**src/rtl/reg_read_port.sv**
```systemverilog
// Two-entry register file with a registered, handshaked read port.
// Same-cycle writes forward into read data; per-register dirty flags track unread writes.
module reg_read_port #(
  parameter int unsigned DATA_WIDTH = 16
) (
  input  logic                  clk,
  input  logic                  reset,
  input  logic                  wr_en,
  input  logic                  wr_select,
  input  logic [DATA_WIDTH-1:0] wr_data,
  input  logic                  rd_req,
  input  logic                  rd_select,
  output logic                  rd_accept,
  output logic                  rd_valid,
  output logic [DATA_WIDTH-1:0] rd_data,
  input  logic                  rd_ack,
  output logic [1:0]            dirty
);

  localparam logic [0:0] EMPTY = 1'b0;
  localparam logic [0:0] FULL  = 1'b1;

  logic [0:0]            state_q, state_d;
  logic [DATA_WIDTH-1:0] reg0_q, reg0_d;
  logic [DATA_WIDTH-1:0] reg1_q, reg1_d;
  logic [DATA_WIDTH-1:0] rd_data_q, rd_data_d;
  logic [1:0]            dirty_q, dirty_d;
  logic                  forward;

  assign rd_valid  = (state_q == FULL);
  assign rd_data   = rd_data_q;
  assign dirty     = dirty_q;
  assign rd_accept = rd_req & (~rd_valid | rd_ack);
  assign forward   = wr_en & (wr_select == rd_select);

  // Next-state: writes first, then the read accept so its dirty clear wins.
  always_comb begin
    state_d   = state_q;
    reg0_d    = reg0_q;
    reg1_d    = reg1_q;
    rd_data_d = rd_data_q;
    dirty_d   = dirty_q;

    if (wr_en) begin
      if (wr_select) reg1_d = wr_data;
      else           reg0_d = wr_data;
      dirty_d[wr_select] = 1'b1;
    end

    case (state_q)
      EMPTY: begin
        if (rd_accept) state_d = FULL;
      end
      FULL: begin
        if (rd_ack && !rd_accept) state_d = EMPTY;
      end
      default: state_d = EMPTY;
    endcase

    if (rd_accept) begin
      if (forward)        rd_data_d = wr_data;
      else if (rd_select) rd_data_d = reg1_q;
      else                rd_data_d = reg0_q;
      dirty_d[rd_select] = 1'b0;
    end
  end

  always_ff @(posedge clk or posedge reset) begin
    if (reset) begin
      state_q   <= EMPTY;
      reg0_q    <= '0;
      reg1_q    <= '0;
      rd_data_q <= '0;
      dirty_q   <= 2'b00;
    end else begin
      state_q   <= state_d;
      reg0_q    <= reg0_d;
      reg1_q    <= reg1_d;
      rd_data_q <= rd_data_d;
      dirty_q   <= dirty_d;
    end
  end

endmodule
```
**config.mk**
```make
export PLATFORM = ihp-sg13g2
export DESIGN_NAME = reg_read_port
export DESIGN_NICKNAME = d
export VERILOG_FILES = /design/src/rtl/reg_read_port.sv
export SDC_FILE = /design/constraint.sdc
export NUM_CORES = 1
export LEC_CHECK = 0
export ABC_CLOCK_PERIOD_IN_PS = 1200
export BUFFER_PORTS_ARGS = -buffer_cell sg13g2_buf_2
export CORE_MARGIN = 20
export CORE_UTILIZATION = 40
export CTS_CLUSTER_SIZE = 5
export DETAILED_ROUTE_END_ITERATION = 10
export HOLD_SLACK_MARGIN = 0.02
export PLACE_DENSITY = 0.67
export SLEW_MARGIN = 20
export SYNTH_ARGS = -nofsm -noshare
export SYNTH_HDL_FRONTEND = slang
export SYNTH_SLANG_ARGS = --single-unit
```
**constraint.sdc**
```tcl
create_clock -name clk -period 1.2 [get_ports clk]
set_clock_uncertainty 0.1 [all_clocks]
set_input_delay 0.12 -clock clk [delete_from_list [all_inputs] [get_ports clk]]
set_output_delay 0.12 -clock clk [all_outputs]
set_load 0.01 [all_outputs]
```
==> out/metrics.csv <==
metric,value,unit
status,"complete, no violations",
grt_max_degree,9,
post-route-period-util,93.9,%
drt-initial-drc-count,118,
worst-r2r-setup-slack,0.26,ns
crit_top_cell,buf_2,
cts_buffers,9,
powerDensity,711,nW/um^2
r2r_start,rd_valid$_DFF_PP0_,
initial_utilization,41.5,%
ys_ff_latch,51,
clockBufferDepth,2,
rr_worst_depth,4,
ant_nets,0,
syn_to_final_growth,18.2,%
drv_fanout,0,
path_class,input port to output pin,
grt-ovfl-total,0,
antenna_found_initial,0,
taps,0,
crit_cells,5,
syn_area_per_cell,20.9,sq um
min_to,rd_valid$_DFF_PP0_,
top_layer,Metal4,
cts_tree,done,
hold_path_depth,3,
cts.htree.levels,3,
crit_path_max_fanout,4,
final_common_cell,dfrbpq_1,
insertion_delay,0.24,ns
fp.dieW,149,microns
io_pins,43,
slew_headroom,88.0,%
setup_tns,0,ns
root_buffer,buf_4,
final_layout_size_suffix_gt1_share,20.0,%
hp-start,rd_req,
drcViolationCount,0,
yosysUniqueCellTypes,18,
routedWlPerCell,27.0,microns
antenna_cells,0,
rr_endpoint,rd_data[4]$_DFFE_PP0P_,
final_cell_mix,"dfrbpq_1, mux2_1, buf_2",
vias,1964,
cp.required,0.98,ns
routabilityCongestion,0.480,
grt_pass1_wl,13700,microns
hpwl,6730,microns
clock_sinks,51,
peakVddDrop,6.17,mV
slowest_stage,dlygate4sd3_1,
die_y,149,microns
synth_warnings,1,
dr_wl_metal4,138,microns
wl_metal2,4470,microns
max_freq,0.887,GHz
synth_seq_area_share,52.3,%
die-area,22300,sq um
port_buffers,42,
grt_pass1_vias,2160,
worstMarginPinSlew,0.302,ns
core.rowCount,28,
worstSetupStartpointType,input port,
routed-wl-metal3,4030,microns
arrival,0.91,ns
min_period,1.13,ns
vias_per_cell,6.14,
finalMaxSlewViolations,0,
syn_nets,252,
core,11500,sq um
p_leak,406,nW
max-cap-violations,0,
critPathTopFamily,buffers and inverters,
synth_area,4780,sq um
final_hold_viol_count,0,
grt.total_usage,5.63,%
setup_viol,0,
routed_wl,8640,microns
crit_buf_inv,3,
worstPathCellList,dlygate4sd3_1 > buf_2 > nand2b_1 > and2_2 > buf_2,
clkTransAtPathRegs,0.05,ns
hold_class,input port to register,
rsz0062_at_grt,no,
hold_ws,0.0325,ns
post-cts-setup-buffer-count,0,
syn_inst,229,
slowest_delay,0.36,ns
fin_nets,340,
end_kind,output pin,
drtPass1Iterations,4,
cells by family (layout without fill, tap and decap cells):
| kind of cell | after synthesis | count (layout) | share of synthesized area (%) |
|---|---|---|---|
| AOI/OAI and AO/OA | 66 | 66 | 16.8 |
| DFF | 51 | 51 | 52.3 |
| muxes | 48 | 48 | 18.2 |
| buffers and inverters | 42 | 133 | 8.46 |
| and+or+nand+nor | 21 | 21 | 3.91 |
| xor gates and xnor gates | 1 | 1 | 0.304 |
worst max-delay path by stage:
stage                                          to          startpoint
after global routing                    rd_accept              rd_ack
after global placement    rd_data[15]$_DFFE_PP0P_           rd_select
after CTS                               rd_accept              rd_ack
after detailed placement   rd_data[4]$_DFFE_PP0P_           wr_select
final                                   rd_accept              rd_ack
after floorplan            rd_data[0]$_DFFE_PP0P_  rd_valid$_DFF_PP0_
power by group:
part	switching (W)	total [W]	internal [W]
sequential	0.0000817	0.00268	0.00260
combinational	0.000295	0.000676	0.000381
clock	0.000375	0.000664	0.000289
total	0.000751	0.00402	0.00327
cells in the mapped netlist:
master     n  share of area, %
and2_1     1              0.19
nand2_1    2              0.30
xnor2_1    1              0.30
buf_1      7               1.1
inv_2      1              0.15
buf_2      6               1.1
nand2b_1   2              0.38
a21oi_1   16               3.0
buf_8      5               2.5
a21o_1    32               8.5
dfrbpq_1  51                52
inv_1     21               2.4
a221oi_1  16               4.9
buf_4      1              0.30
buf_16     1              0.95
a22oi_1    2              0.45
mux2_1    48                18
nor2b_1   16               3.0
layer usage:
metal / up-vias / GRT usage (%)
Metal1: 1031 / -
Metal2: 911 / 13.9
Metal3: 22 / 9.19
Metal4: 0 / 0
Metal5: - / 0
sequential cells by signal, indices dropped and copies added, names as in the netlist:
signal / cells
rd_data: 16
rd_valid: 1
reg0_q: 16
reg1_q: 16
dirty: 2
final cells by class:
class,instances,area [sq um]
clock buffer,9,131
clock inverter,5,27.2
fill,661,5880
inverter,22,123
multi-input combinational,136,1880
sequential,51,2500
timing repair buffer,97,992
worst reg2reg max path: stages, from the launching register on:
cell      delay, ns
dfrbpq_1       0.23
nand2b_1       0.12
buf_1          0.16
a21oi_1        0.12
a21o_1         0.09
stage by stage:
stage                     worst slack (ns)  std cells  power, W  instance area (sq um)  utilization (%)
after floorplan                      0.207        229   0.00313                   4780                -
after global placement               0.119        289   0.00334                   5210             45.2
after detailed placement            0.0618        289   0.00336                   5210             45.2
after CTS                           0.0278        320   0.00405                   5650             49.0
after global routing               0.00208        320   0.00418                   5650             49.0
final                               0.0728        320   0.00402                   5650             49.0
what timing repair did:
| action | CTS | global route |
|---|---|---|
| hold buffers | 17 | 0 |
| gates resized for setup | 0 | 1 |
| endpoints found under the setup margin | 0 | 1 |
| endpoints found under the hold margin | 33 | 0 |
(Power assumes the default switching activity.)
